[config.mk]
export PLATFORM = ihp-sg13g2
export DESIGN_NAME = vlane_divider
export DESIGN_NICKNAME = d
export VERILOG_FILES = /design/src/rtl/vlane_div_pkg.sv /design/src/rtl/vlane_div_step.sv /design/src/rtl/vlane_divider.sv
export SDC_FILE = /design/constraint.sdc
export NUM_CORES = 1
export LEC_CHECK = 0
export ABC_AREA = 1
export BUFFER_PORTS_ARGS = -buffer_cell sg13g2_buf_2
export CORE_ASPECT_RATIO = 1.75
export CORE_MARGIN = 24
export CORE_UTILIZATION = 51
export CTS_BUF_LIST = sg13g2_buf_8
export CTS_CLUSTER_DIAMETER = 50
export CTS_CLUSTER_SIZE = 8
export DETAILED_ROUTE_END_ITERATION = 8
export PLACE_DENSITY_LB_ADDON = 0.08
export SLEW_MARGIN = 10
export SYNTH_ARGS = -nofsm -noshare
export SYNTH_HDL_FRONTEND = slang
export SYNTH_HIERARCHICAL = 1
export SYNTH_SLANG_ARGS = --single-unit
[constraint.sdc]
create_clock -name clk -period 3.5 [get_ports clk]
set_clock_uncertainty 0.2 [all_clocks]
set_input_delay 0.525 -clock clk [delete_from_list [all_inputs] [get_ports clk]]
set_output_delay 0.525 -clock clk [all_outputs]
set_load 0.05 [all_outputs]
[src/rtl/vlane_div_pkg.sv]
// rtl/vlane_div_pkg.sv - shared constants for the vector-lane divider
// Purpose: FSM state encodings and op-field bit positions used by vlane_divider.
// Ports: none (package).
package vlane_div_pkg;

  typedef logic [1:0] state_t;

  localparam state_t ST_IDLE = 2'd0;
  localparam state_t ST_ITER = 2'd1;
  localparam state_t ST_FIX  = 2'd2;
  localparam state_t ST_DONE = 2'd3;

  // Bit positions within the 2-bit op field
  localparam int OP_UNSIGNED = 0;
  localparam int OP_REM      = 1;

endpackage

[src/rtl/vlane_div_step.sv]
// rtl/vlane_div_step.sv - one combinational restoring-division step
// Purpose: shift {rem,quo} left by one, trial-subtract the divisor from the
//   partial remainder, keep the difference and set the quotient LSB when no
//   borrow occurs.
// Ports:
//   rem_in   [WIDTH:0]   partial remainder before the step
//   quo_in   [WIDTH-1:0] partial quotient / remaining dividend bits
//   divisor  [WIDTH-1:0] divisor magnitude
//   rem_out  [WIDTH:0]   partial remainder after the step
//   quo_out  [WIDTH-1:0] partial quotient after the step
module vlane_div_step #(
  parameter int WIDTH = 32
) (
  input  logic [WIDTH:0]   rem_in,
  input  logic [WIDTH-1:0] quo_in,
  input  logic [WIDTH-1:0] divisor,
  output logic [WIDTH:0]   rem_out,
  output logic [WIDTH-1:0] quo_out
);

  logic [WIDTH:0]   shifted;
  logic [WIDTH+1:0] trial;
  logic             borrow;

  // The remainder is always below the divisor, so its top bit is zero on
  // entry; the extra bit only matters after the shift.
  logic unused_rem_msb;
  assign unused_rem_msb = rem_in[WIDTH];

  always_comb begin
    shifted = {rem_in[WIDTH-1:0], quo_in[WIDTH-1]};
    trial   = {1'b0, shifted} - {2'b00, divisor};
    borrow  = trial[WIDTH+1];
    if (borrow) begin
      rem_out = shifted;
      quo_out = {quo_in[WIDTH-2:0], 1'b0};
    end else begin
      rem_out = trial[WIDTH:0];
      quo_out = {quo_in[WIDTH-2:0], 1'b1};
    end
  end

endmodule

[src/rtl/vlane_divider.sv]
// rtl/vlane_divider.sv - iterative signed/unsigned restoring divider
// Purpose: fixed-latency DIV/DIVU/REM/REMU for the vector lane, one quotient
//   bit per cycle, valid/ready handshakes on input and output.
// Ports:
//   clk, resetn           clock, asynchronous active-low reset
//   opA, opB [WIDTH-1:0]  dividend, divisor
//   op [1:0]              bit0 unsigned, bit1 remainder
//   in_valid / in_ready   operation handshake
//   flush                 synchronous abort of the in-flight op
//   out_valid / out_ready result handshake
//   result [WIDTH-1:0]    quotient or remainder (registered)
module vlane_divider
  import vlane_div_pkg::*;
#(
  parameter int WIDTH     = 32,
  parameter int LOG2WIDTH = 5
) (
  input  logic             clk,
  input  logic             resetn,
  input  logic [WIDTH-1:0] opA,
  input  logic [WIDTH-1:0] opB,
  input  logic [1:0]       op,
  input  logic             in_valid,
  output logic             in_ready,
  input  logic             flush,
  output logic             out_valid,
  input  logic             out_ready,
  output logic [WIDTH-1:0] result
);

  localparam logic [LOG2WIDTH-1:0] LAST_CNT = LOG2WIDTH'(WIDTH - 1);

  state_t               state_q, state_d;
  logic [LOG2WIDTH-1:0] count_q, count_d;
  logic [WIDTH:0]       rem_q, rem_d;
  logic [WIDTH-1:0]     quo_q, quo_d;
  logic [WIDTH-1:0]     div_q, div_d;
  logic [WIDTH-1:0]     opa_q, opa_d;
  logic                 uns_q, uns_d;
  logic                 is_rem_q, is_rem_d;
  logic                 a_neg_q, a_neg_d;
  logic                 b_neg_q, b_neg_d;
  logic                 div_zero_q, div_zero_d;
  logic                 out_valid_q, out_valid_d;
  logic [WIDTH-1:0]     result_q, result_d;

  logic             accept;
  logic             a_neg_in, b_neg_in;
  logic [WIDTH-1:0] a_mag, b_mag;
  logic [WIDTH:0]   step_rem;
  logic [WIDTH-1:0] step_quo;
  logic [WIDTH-1:0] q_fix, r_fix;

  assign in_ready  = (state_q == ST_IDLE) || (state_q == ST_DONE && out_ready);
  assign accept    = in_valid && in_ready && !flush;
  assign out_valid = out_valid_q;
  assign result    = result_q;

  // Magnitudes of the incoming operands; the most negative value maps to
  // 2^(WIDTH-1), which is representable as an unsigned magnitude.
  assign a_neg_in = !op[OP_UNSIGNED] && opA[WIDTH-1];
  assign b_neg_in = !op[OP_UNSIGNED] && opB[WIDTH-1];
  assign a_mag    = a_neg_in ? (~opA + WIDTH'(1)) : opA;
  assign b_mag    = b_neg_in ? (~opB + WIDTH'(1)) : opB;

  vlane_div_step #(.WIDTH(WIDTH)) u_step (
    .rem_in  (rem_q),
    .quo_in  (quo_q),
    .divisor (div_q),
    .rem_out (step_rem),
    .quo_out (step_quo)
  );

  // Sign fix-up; divide-by-zero bypasses it and reports raw dividend.
  always_comb begin
    q_fix = quo_q;
    r_fix = rem_q[WIDTH-1:0];
    if (!uns_q && (a_neg_q ^ b_neg_q)) q_fix = ~quo_q + WIDTH'(1);
    if (!uns_q && a_neg_q)             r_fix = ~rem_q[WIDTH-1:0] + WIDTH'(1);
    if (div_zero_q) begin
      q_fix = '1;
      r_fix = opa_q;
    end
  end

  always_comb begin
    state_d     = state_q;
    count_d     = count_q;
    rem_d       = rem_q;
    quo_d       = quo_q;
    div_d       = div_q;
    opa_d       = opa_q;
    uns_d       = uns_q;
    is_rem_d    = is_rem_q;
    a_neg_d     = a_neg_q;
    b_neg_d     = b_neg_q;
    div_zero_d  = div_zero_q;
    out_valid_d = out_valid_q;
    result_d    = result_q;

    case (state_q)
      ST_ITER: begin
        rem_d   = step_rem;
        quo_d   = step_quo;
        count_d = count_q + LOG2WIDTH'(1);
        if (count_q == LAST_CNT) begin
          count_d = '0;
          state_d = ST_FIX;
        end
      end
      ST_FIX: begin
        result_d    = is_rem_q ? r_fix : q_fix;
        out_valid_d = 1'b1;
        state_d     = ST_DONE;
      end
      ST_DONE: begin
        if (out_ready) begin
          out_valid_d = 1'b0;
          state_d     = ST_IDLE;
        end
      end
      default: ;
    endcase

    // Acceptance is only possible from IDLE or from DONE while the result
    // is being taken, so it simply overrides the state-specific update.
    if (accept) begin
      state_d     = ST_ITER;
      count_d     = '0;
      rem_d       = '0;
      quo_d       = a_mag;
      div_d       = b_mag;
      opa_d       = opA;
      uns_d       = op[OP_UNSIGNED];
      is_rem_d    = op[OP_REM];
      a_neg_d     = a_neg_in;
      b_neg_d     = b_neg_in;
      div_zero_d  = (opB == '0);
      out_valid_d = 1'b0;
    end

    if (flush) begin
      state_d     = ST_IDLE;
      count_d     = '0;
      out_valid_d = 1'b0;
    end
  end

  always_ff @(posedge clk or negedge resetn) begin
    if (!resetn) begin
      state_q     <= ST_IDLE;
      count_q     <= '0;
      rem_q       <= '0;
      quo_q       <= '0;
      div_q       <= '0;
      opa_q       <= '0;
      uns_q       <= 1'b0;
      is_rem_q    <= 1'b0;
      a_neg_q     <= 1'b0;
      b_neg_q     <= 1'b0;
      div_zero_q  <= 1'b0;
      out_valid_q <= 1'b0;
      result_q    <= '0;
    end else begin
      state_q     <= state_d;
      count_q     <= count_d;
      rem_q       <= rem_d;
      quo_q       <= quo_d;
      div_q       <= div_d;
      opa_q       <= opa_d;
      uns_q       <= uns_d;
      is_rem_q    <= is_rem_d;
      a_neg_q     <= a_neg_d;
      b_neg_q     <= b_neg_d;
      div_zero_q  <= div_zero_d;
      out_valid_q <= out_valid_d;
      result_q    <= result_d;
    end
  end

endmodule

==> results of run 1 <==
worst max-delay path, delay by kind of cell (launching register included):
family,cells,cell delay (ns)
buffers and inverters,3,0.37
AND/OR/NAND/NOR,33,1.97
AO/OA/AOI/OAI,2,0.12
flip-flops,1,0.29
area by class of cell:
cell class | count | share of cell area
clock buffer | 49 | 0.0472
clock inverter | 13 | 0.00289
inverter | 206 | 0.0465
multi-input combinational | 1246 | 0.471
sequential | 173 | 0.346
timing repair buffer | 263 | 0.0869
registers in the layout, summed over array words and instances, names as in the netlist:
signal      cells
is_rem_q        1
a_neg_q         1
div_zero_q      1
b_neg_q         1
out_valid       1
rem_q          32
state_q         2
result         32
uns_q           1
opa_q          32
count_q         5
quo_q          32
div_q          32
metal layers:
metal,wire length [µm],vias up,track usage,share of wire
Metal2,25400,5238,0.248,0.54
Metal4,2370,6,0.00519,0.050
Metal1,-,6232,-,-
Metal5,9,-,0,0.00019
Metal3,19300,308,0.140,0.41
through the flow:
step	cell area (µm²)	setup slack [ns]	std cells	hold slack (ns)
floorplan	22200	0.952	1738	0.0618
global placement	23300	0.466	1888	0.0722
detailed placement	23300	0.401	1888	0.0787
CTS	24500	0.405	1950	0.0873
global route	24500	0.100	1950	0.104
finish	24500	0.434	1950	0.0853
worst min-delay path by stage:
stage	endpoint	slack [ns]	cells past startpoint
detailed placement	opa_q[7]	0.08	2
global placement	count_q[1]	0.07	2
floorplan	count_q[1]	0.06	2
finish	result[17]	0.09	2
CTS	opa_q[7]	0.09	2
global route	opa_q[10]	0.10	2
where the power goes:
part	total [mW]	internal, mW	switching [mW]
Clock	1.64	1.04	0.607
Sequential	4.38	3.94	0.436
Combinational	4.55	1.66	2.89
Total	10.6	6.64	3.94
==> impl_results.md, run 1 <==
- Global Route Usage Sum: 0.0952
- Max cap viols: 0
- Congestion Overflow GR: 0
- Fillcell total: 2500
- Commonest non-fill, non-tap cells in the layout: nand2_1, inv_1, o21ai_1
- Mean Syn Cell Area: 12.8 µm²
- Worst vdd ir: 9.83 mV
- Multi-input gate area: 0.0115 mm²
- Cells after synthesis: approximately 1.7k
- Max Slew Vio Count: 0
- Max-fanout violation count: 1
- Worst setup path endpoint: rem_q[30]
- Nature of the critical path endpoint: register
- DRC: 0
- RR Endpoint: rem_q[30]
- ANT cells: 0
- Syn Nets: 1809
- Layout cell share with drive strength beyond 1: 0.129
- CTS Hold Bufs: 0
- Register area: 0.00848 mm²
- Fin crit share: 0.876
- Die H: 324 µm
- TritonRoute pass-1 iters: 5
- YS warnings: 4
- Fin util: 0.572
- Most common cell after layout, fill and taps aside: nand2_1
- Critical path launch point type: register
- Worst Setup Path Type: reg -> reg
- CP max stage delay: 0.29 ns
- Lkg Pwr: 1250 nW
- Root Driver: buf_8
- Fmax: 326 MHz
- CP startpoint: quo_q[31]
- Violated checks: fanout limit
- Nets: ~2.0k
- Cell area after synthesis: 0.0222 mm²
- Final WL: 47.1 mm
- Min Clock Period, post-route: 3.07 ns
- First-pass GRT wire length: roughly 74 mm
- CP arrival: 3.06 ns
- Worst Hold Launch: result[17]
- TritonCTS Buffers: slightly below 50
- Vias in the first global route: 11.5k
- Die ar.: 0.0666 mm²
- Maximum root-to-sink buffer count: 3
- FF-to-FF Start: quo_q[31]
- Initial antenna violation count: 0
- Power consumption: 10.6 mW
- WL/cell: between 20 and 25 µm
- Crit path top cell by count: nand2_2
- Post-CTS Setup Bufs: 0
- Final Hold Fails: 0
- Post-route ant nets: 0
- CTS tree: done
- Critical-path top delay cell: dfrbpq_1
- Cts repair resizes: 0
- Worst R2R Setup Slack: 0.43 ns
- Later-pin clock latency in the skew report: 0.32 ns
- Vias post-DR: about 12k
- CTS Sinks: 173
- Ports: 105
- Worst hold-check path type: reg -> reg
- Max FO, Critical Path: 8
- Least-Margin Pin Slew: 0.467 ns
- Core region area: 0.0428 mm²
- Detailed placer's ending HPWL: 38.3 mm
- Status: finished with violations
- Pwr Density: ~430 mW/mm²
- Port Buf Inserts: 104
- Rel. slew slack: 0.814
- Initial Util: 0.518
- Clock slew at reported path FFs: 0.03 ns
- H-tree levels: 5
- Largest net degree at the start of global routing: 17
- R2r worst-path depth: 38
- Final setup viols: 0
- Rows: 72
- Post-route setup TNS: 0 ns
- RSZ-0062 raised after global routing: false
- Die W: 206 µm
- Well-Tap Cells: 0
- Worst Path Required: 3.49 ns
- Vias per cell: 6.04
- Area growth syn-to-layout: 10.5%
- GPL Wtd Cong: 0.512
- DRT iter0 DRCs: ~670
Note: power is estimated with default switching activity, not from simulation.
==> run 2: changes to the inputs <==
--- a/config.mk
+++ b/config.mk
@@ -8,12 +8,13 @@
 export ABC_AREA = 1
 export BUFFER_PORTS_ARGS = -buffer_cell sg13g2_buf_2
 export CORE_ASPECT_RATIO = 1.75
-export CORE_MARGIN = 24
+export CORE_MARGIN = 17
 export CORE_UTILIZATION = 51
 export CTS_BUF_LIST = sg13g2_buf_8
 export CTS_CLUSTER_DIAMETER = 50
 export CTS_CLUSTER_SIZE = 8
 export DETAILED_ROUTE_END_ITERATION = 8
+export GPL_TIMING_DRIVEN = 0
 export PLACE_DENSITY_LB_ADDON = 0.08
 export SLEW_MARGIN = 10
 export SYNTH_ARGS = -nofsm -noshare
==> run 2 against run 1 <==
Compared with the run above:
- the run still ends with fanout limit unresolved
- non-clock buffer count up 65
- largest cell class unchanged
- final cell count increased by 3.3%
- combinational power is 14% higher
- worst setup slack got worse by 0.12 ns
- sequential power hardly changed
- final area is 2.7% higher
- largest power group unchanged
- first-iteration DRC count rose by 59%
==> impl_results.md, run 2 (synthesis results as in run 1) <==
- Die H: 310 µm
- Fmax: 314 MHz
- Most common cell after layout, fill and taps aside: nand2_1
- Die ar.: 0.0594 mm²
- WL/cell: 29.6 µm
- Worst hold-check path type: reg -> reg
- Metal3 wire len: roughly 22 mm
- CTS tree: done
- Post-CTS Setup Bufs: 0
- Lkg Pwr: 1210 nW
- PnR worst setup slack: slightly above 0.3 ns
- Fin crit share: 0.911
- TritonCTS Buffers: 49
- ANT cells: 0
- Vias post-DR: 13.0k
- FF-to-FF Start: quo_q[31]
- Least-Margin Pin Slew: 0.476 ns
- Post-route ant nets: 0
- Max FO, Critical Path: 8
- Initial antenna violation count: 0
- Area growth syn-to-layout: 13.5%
- Sequential fraction of design power: 0.390
- Critical path launch point type: register
- Worst Setup Path Type: reg -> reg
- DRC: 0
- CTS Sinks: 173
- Final Hold Fails: 0
- DP Worst Slack: -0.176 ns
- TritonRoute pass-1 iters: 5
- DRT iter0 DRCs: roughly 1.1k
- Rows: 72
- Detailed placer's ending HPWL: slightly below 50 mm
- Congestion Overflow GR: 0
- CP max stage delay: 0.26 ns
- Power consumption: 11.2 mW
- Crit path max-delay family: simple AND/OR/NAND/NOR gates
- Final setup viols: 0
- Hold_ws: 0.0920 ns
- Root Driver: buf_8
- Fin area: ~0.025 mm²
- CTS Hold Bufs: 0
- Ports: approximately 110
- Worst Hold Launch: result[17]
- Layout cell share with drive strength beyond 1: 0.129
- Net switching power of the design: 4.31 mW
- Max Slew Vio Count: 0
- RSZ-0062 raised after global routing: false
- CP Buf/Inv Count: 5
- Switching share of total power: 0.385
- Placed Cells: 1953
- Core region area: ~0.043 mm²
- Die W: 192 µm
- Placed inst area: 0.0239 mm²
- Worst vdd ir: 11.0 mV
- Routed wl Metal4: about 7.5 mm
- Largest net degree at the start of global routing: 17
- Clock power frac: 0.149
- P_int: approximately 6.9 mW
- Well-Tap Cells: 0
- Status: finished with violations
- Maximum root-to-sink buffer count: 3
- Clock slew at reported path FFs: about 0.03 ns
- Worst R2R Setup Slack: 0.31 ns
- Port Buf Inserts: 104
- Vias per cell: 6.45
- Crit path top cell by count: nand2_2
- H-tree levels: 5
- Violated checks: fanout limit
- Later-pin clock latency in the skew report: 0.31 ns
- WL Metal2: 29.7 mm
- CP arrival: ~3.2 ns
- Initial Util: 0.519
- GPL Wtd Cong: around 0.49
- Vias in the first global route: 12.2k
- Nets: roughly 2.1k
- Rel. slew slack: 0.810
- Max Used Layer: Metal5
- Nature of the critical path endpoint: register
- First-pass GRT wire length: 87.6 mm
- Max-fanout violation count: 1
- Non-filler cells, final: approximately 2k
- Global Route Usage Sum: 0.132
- Min Clock Period, post-route: 3.19 ns
- Pwr Density: around 450 mW/mm²
- Max cap viols: 0
- Worst Path Required: about 3.5 ns
- Combinational Power Share: 0.461
- CP startpoint: quo_q[31]
- Commonest non-fill, non-tap cells in the layout: nand2_1, inv_1, buf_1
- Final WL: 59.6 mm
- Critical-path top delay cell: dfrbpq_2
run 2: stage by stage:
stage          setup TNS (ns)  utilization
6_report                    0        0.589
5_1_grt                     0        0.589
4_1_cts                     0        0.589
3_5_place_dp            -2.89        0.560
3_3_place_gp                0        0.541
2_1_floorplan               0            -
run 2: routing by layer:
layer | vias up | track usage
Metal3 | 675 | 0.176
Metal5 | - | 0
Metal1 | 6384 | -
Metal4 | 14 | 0.0285
Metal2 | 5920 | 0.340
run 2: final cells by class:
class	count	area, µm²
Fill cell	2483	17500
Multi-Input combinational cell	1246	11500
Sequential cell	173	8480
Timing Repair Buffer	215	1780
Clock buffer	49	1160
Inverter	206	1140
Buffer	113	1030
Clock inverter	13	70.8
run 2: worst register-to-register path: cells and delay by family, from the launching register on:
| kind | cells | stage delay, ns |
|---|---|---|
| and+or+nand+nor | 32 | 1.87 |
| DFF | 1 | 0.26 |
| AOI/OAI and AO/OA | 3 | 0.18 |
| buffers and inverters | 5 | 0.51 |
run 2: repair_timing:
action / in CTS / in global routing
setup endpoints to repair: 26 / 28
endpoints found under the hold margin: 0 / 0
resized for setup: 2 / 8
run 2: worst paths after layout:
path,end,depth (start not counted)
worst max-delay path,rem_q[10],40
worst min-delay path,result[17],2
worst max register to register,rem_q[10],40
worst min register to register,result[17],2
max in group asynchronous,opa_q[28],4
min in group asynchronous,rem_q[13],3
run 2: power groups by stage:
stage	Clock, mW	Combinational (mW)	Sequential [mW]
3_3_place_gp	0	4.77	4.39
4_1_cts	1.66	5.10	4.37
2_1_floorplan	0	3.36	4.55
5_1_grt	1.76	5.68	4.45
6_report	1.67	5.17	4.37
3_5_place_dp	0	5.08	4.39
==> run 3: changes to the inputs <==
--- a/config.mk
+++ b/config.mk
@@ -5,7 +5,6 @@
 export SDC_FILE = /design/constraint.sdc
 export NUM_CORES = 1
 export LEC_CHECK = 0
-export ABC_AREA = 1
 export BUFFER_PORTS_ARGS = -buffer_cell sg13g2_buf_2
 export CORE_ASPECT_RATIO = 1.75
 export CORE_MARGIN = 17
@@ -16,7 +15,7 @@
 export DETAILED_ROUTE_END_ITERATION = 8
 export GPL_TIMING_DRIVEN = 0
 export PLACE_DENSITY_LB_ADDON = 0.08
-export SLEW_MARGIN = 10
+export SLEW_MARGIN = 20
 export SYNTH_ARGS = -nofsm -noshare
 export SYNTH_HDL_FRONTEND = slang
 export SYNTH_HIERARCHICAL = 1
==> run 3 against run 2 <==
Compared with the run above:
- the flow still finishes with violations (fanout limit)
- final area is 2.2% higher
- clock-buffer cell count stayed put
- sequential power shrank 4%
- synthesized cell count is 7.1% lower
- largest power group is now sequential cells
- highest routed layer unchanged
==> impl_results.md, run 3 <==
- Metal3 wire len: roughly 21 mm
- Final WL: 62.9 mm
- Lkg Pwr: 1260 nW
- Worst hold path cell count: 2
- Layout cell share with drive strength beyond 1: 0.121
- Cell area after synthesis: 0.0229 mm²
- Critical-path top delay cell: a221oi_1
- Post-route setup TNS: 0 ns
- Later-pin clock latency in the skew report: 0.32 ns
- GPL Wtd Cong: ~0.52
- CP Buf/Inv Count: 3
- Detailed placer's ending HPWL: 52.5 mm
- Syn Nets: 1685
- Fin crit share: 0.859
- Status: finished with violations
- Crit. path cell count: 17
- Cells after synthesis: between 1.5k and 2k
- Cts repair resizes: 0
- Die H: about 310 µm
- DP Worst Slack: 0.495 ns
- Initial antenna violation count: 0
- Worst path cell trace: buf_1 -> nand2b_1 -> a221oi_1 -> nor4_1 -> nor4_1 -> or4_1 -> a21oi_2 -> o21ai_1 -> a221oi_1 -> nor3_2 -> nor2_2 -> buf_8 -> buf_1 -> nor2_2 -> xnor2_1 -> nand2_1 -> a21oi_1
- Sequential fraction of design power: 0.419
- H-tree levels: 5
- Worst Path Required: between 3 and 4 ns
- Max Used Layer: Metal5
- DRT iter0 DRCs: about 1.2k
- ANT cells: 0
- Final setup viols: 0
- YS warnings: 4
- PnR worst setup slack: roughly 0.49 ns
- TritonCTS Buffers: just under 50
- Maximum root-to-sink buffer count: 3
- Max FO, Critical Path: 8
- Port Buf Inserts: 102
- Crit path max-delay family: simple AND/OR/NAND/NOR gates
- Ports: 105
- Hold_ws: 0.0814 ns
- Pwr Density: approximately 390 mW/mm²
- Non-filler cells, final: 1880
- Vias in the first global route: 12.1k
- Most common cell after layout, fill and taps aside: nand2_1
- Clock slew at reported path FFs: 0.03 ns
- CP max stage delay: 0.27 ns
- Die ar.: 0.0609 mm²
- WL/cell: about 33 µm
- First-pass GRT wire length: between 90 and 100 mm
- Worst vdd ir: 14.7 mV
- Fmax: 332 MHz
- Rel. slew slack: 0.808
- Mean Syn Cell Area: 14.2 µm²
- Power consumption: 9.97 mW
- Die W: between 150 and 200 µm
- DRC: 0
- RSZ-0062 raised after global routing: false
- CTS Sinks: 173
- Global Route Usage Sum: 0.138
- Net switching power of the design: 3.56 mW
- Combinational Power Share: 0.413
- Final Hold Fails: 0
- Routed wl Metal4: 7.21 mm
- WL Metal2: 34.6 mm
- Min Clock Period, post-route: around 3 ns
- Critical path launch point type: register
- Area growth syn-to-layout: 12.7%
- Switching share of total power: 0.357
- Core region area: 0.0440 mm²
- Nature of the critical path endpoint: register
- TritonRoute pass-1 iters: 5
- Post-route ant nets: 0
- Clock power frac: 0.167
- Least-Margin Pin Slew: a little under 0.5 ns
- Fin util: 0.586
- Well-Tap Cells: 0
- P_int: 6.41 mW
- Congestion Overflow GR: 0
- Max cap viols: 0
- Commonest non-fill, non-tap cells in the layout: nand2_1, buf_1, o21ai_1
- Vias per cell: 6.87
- Max-fanout violation count: 1
- R2r worst-path depth: 17
- Worst hold-check path type: reg -> reg
- Placed Cells: between 1.5k and 2k
- CP arrival: 3.00 ns
- CTS tree: done
- Root Driver: buf_8
- Nets: 1940
- Fin area: approximately 0.026 mm²
- Post-CTS Setup Bufs: 0
- CTS Hold Bufs: 0
- Violated checks: fanout limit
- Largest net degree at the start of global routing: 17
- Rows: 73
- Initial Util: 0.520
- Worst Setup Path Type: reg -> reg
- Vias post-DR: approximately 13k
- Max Slew Vio Count: 0
- Placed inst area: around 0.025 mm²
==> run 3: cell type report <==
cell class / count / area (µm²)
clock buffer: 49 / 1160
buffer: 142 / 1200
clock inverter: 13 / 70.8
inverter: 63 / 343
timing repair buffer: 204 / 1670
sequential: 173 / 8480
fill: 2521 / 18200
multi-input combinational: 1236 / 12800
==> run 3: path summary, 6_finish.rpt <==
path	endpoint	slack [ns]	startpoint
worst max-delay path	rem_q[15]	0.49	rem_q[10]
worst min-delay path	div_q[15]	0.08	div_q[15]
worst max register to register	rem_q[15]	0.49	rem_q[10]
worst min register to register	div_q[15]	0.08	div_q[15]
max in group asynchronous	state_q[1]	1.78	resetn
min in group asynchronous	rem_q[21]	0.60	resetn
==> run 3: routing by layer <==
| metal | up-vias | GRT usage |
|---|---|---|
| Metal5 | - | 0 |
| Metal4 | 11 | 0.0257 |
| Metal3 | 687 | 0.165 |
| Metal2 | 6091 | 0.382 |
| Metal1 | 6120 | - |
==> run 3: power groups by stage <==
| stage | clock, mW | combinational, mW | sequential [mW] |
|---|---|---|---|
| 6_report | 1.67 | 4.12 | 4.18 |
| 3_5_place_dp | 0 | 4.06 | 4.20 |
| 5_1_grt | 1.77 | 4.50 | 4.25 |
| 3_3_place_gp | 0 | 3.84 | 4.23 |
| 2_1_floorplan | 0 | 2.73 | 4.29 |
| 4_1_cts | 1.67 | 4.09 | 4.18 |
==> run 3: tightest hold or removal path: cells and delay by family, from the launching register on <==
family           cells  cell delay (ns)
flip-flops           1             0.17
AND/OR/NAND/NOR      1             0.04
AO/OA/AOI/OAI        1             0.04
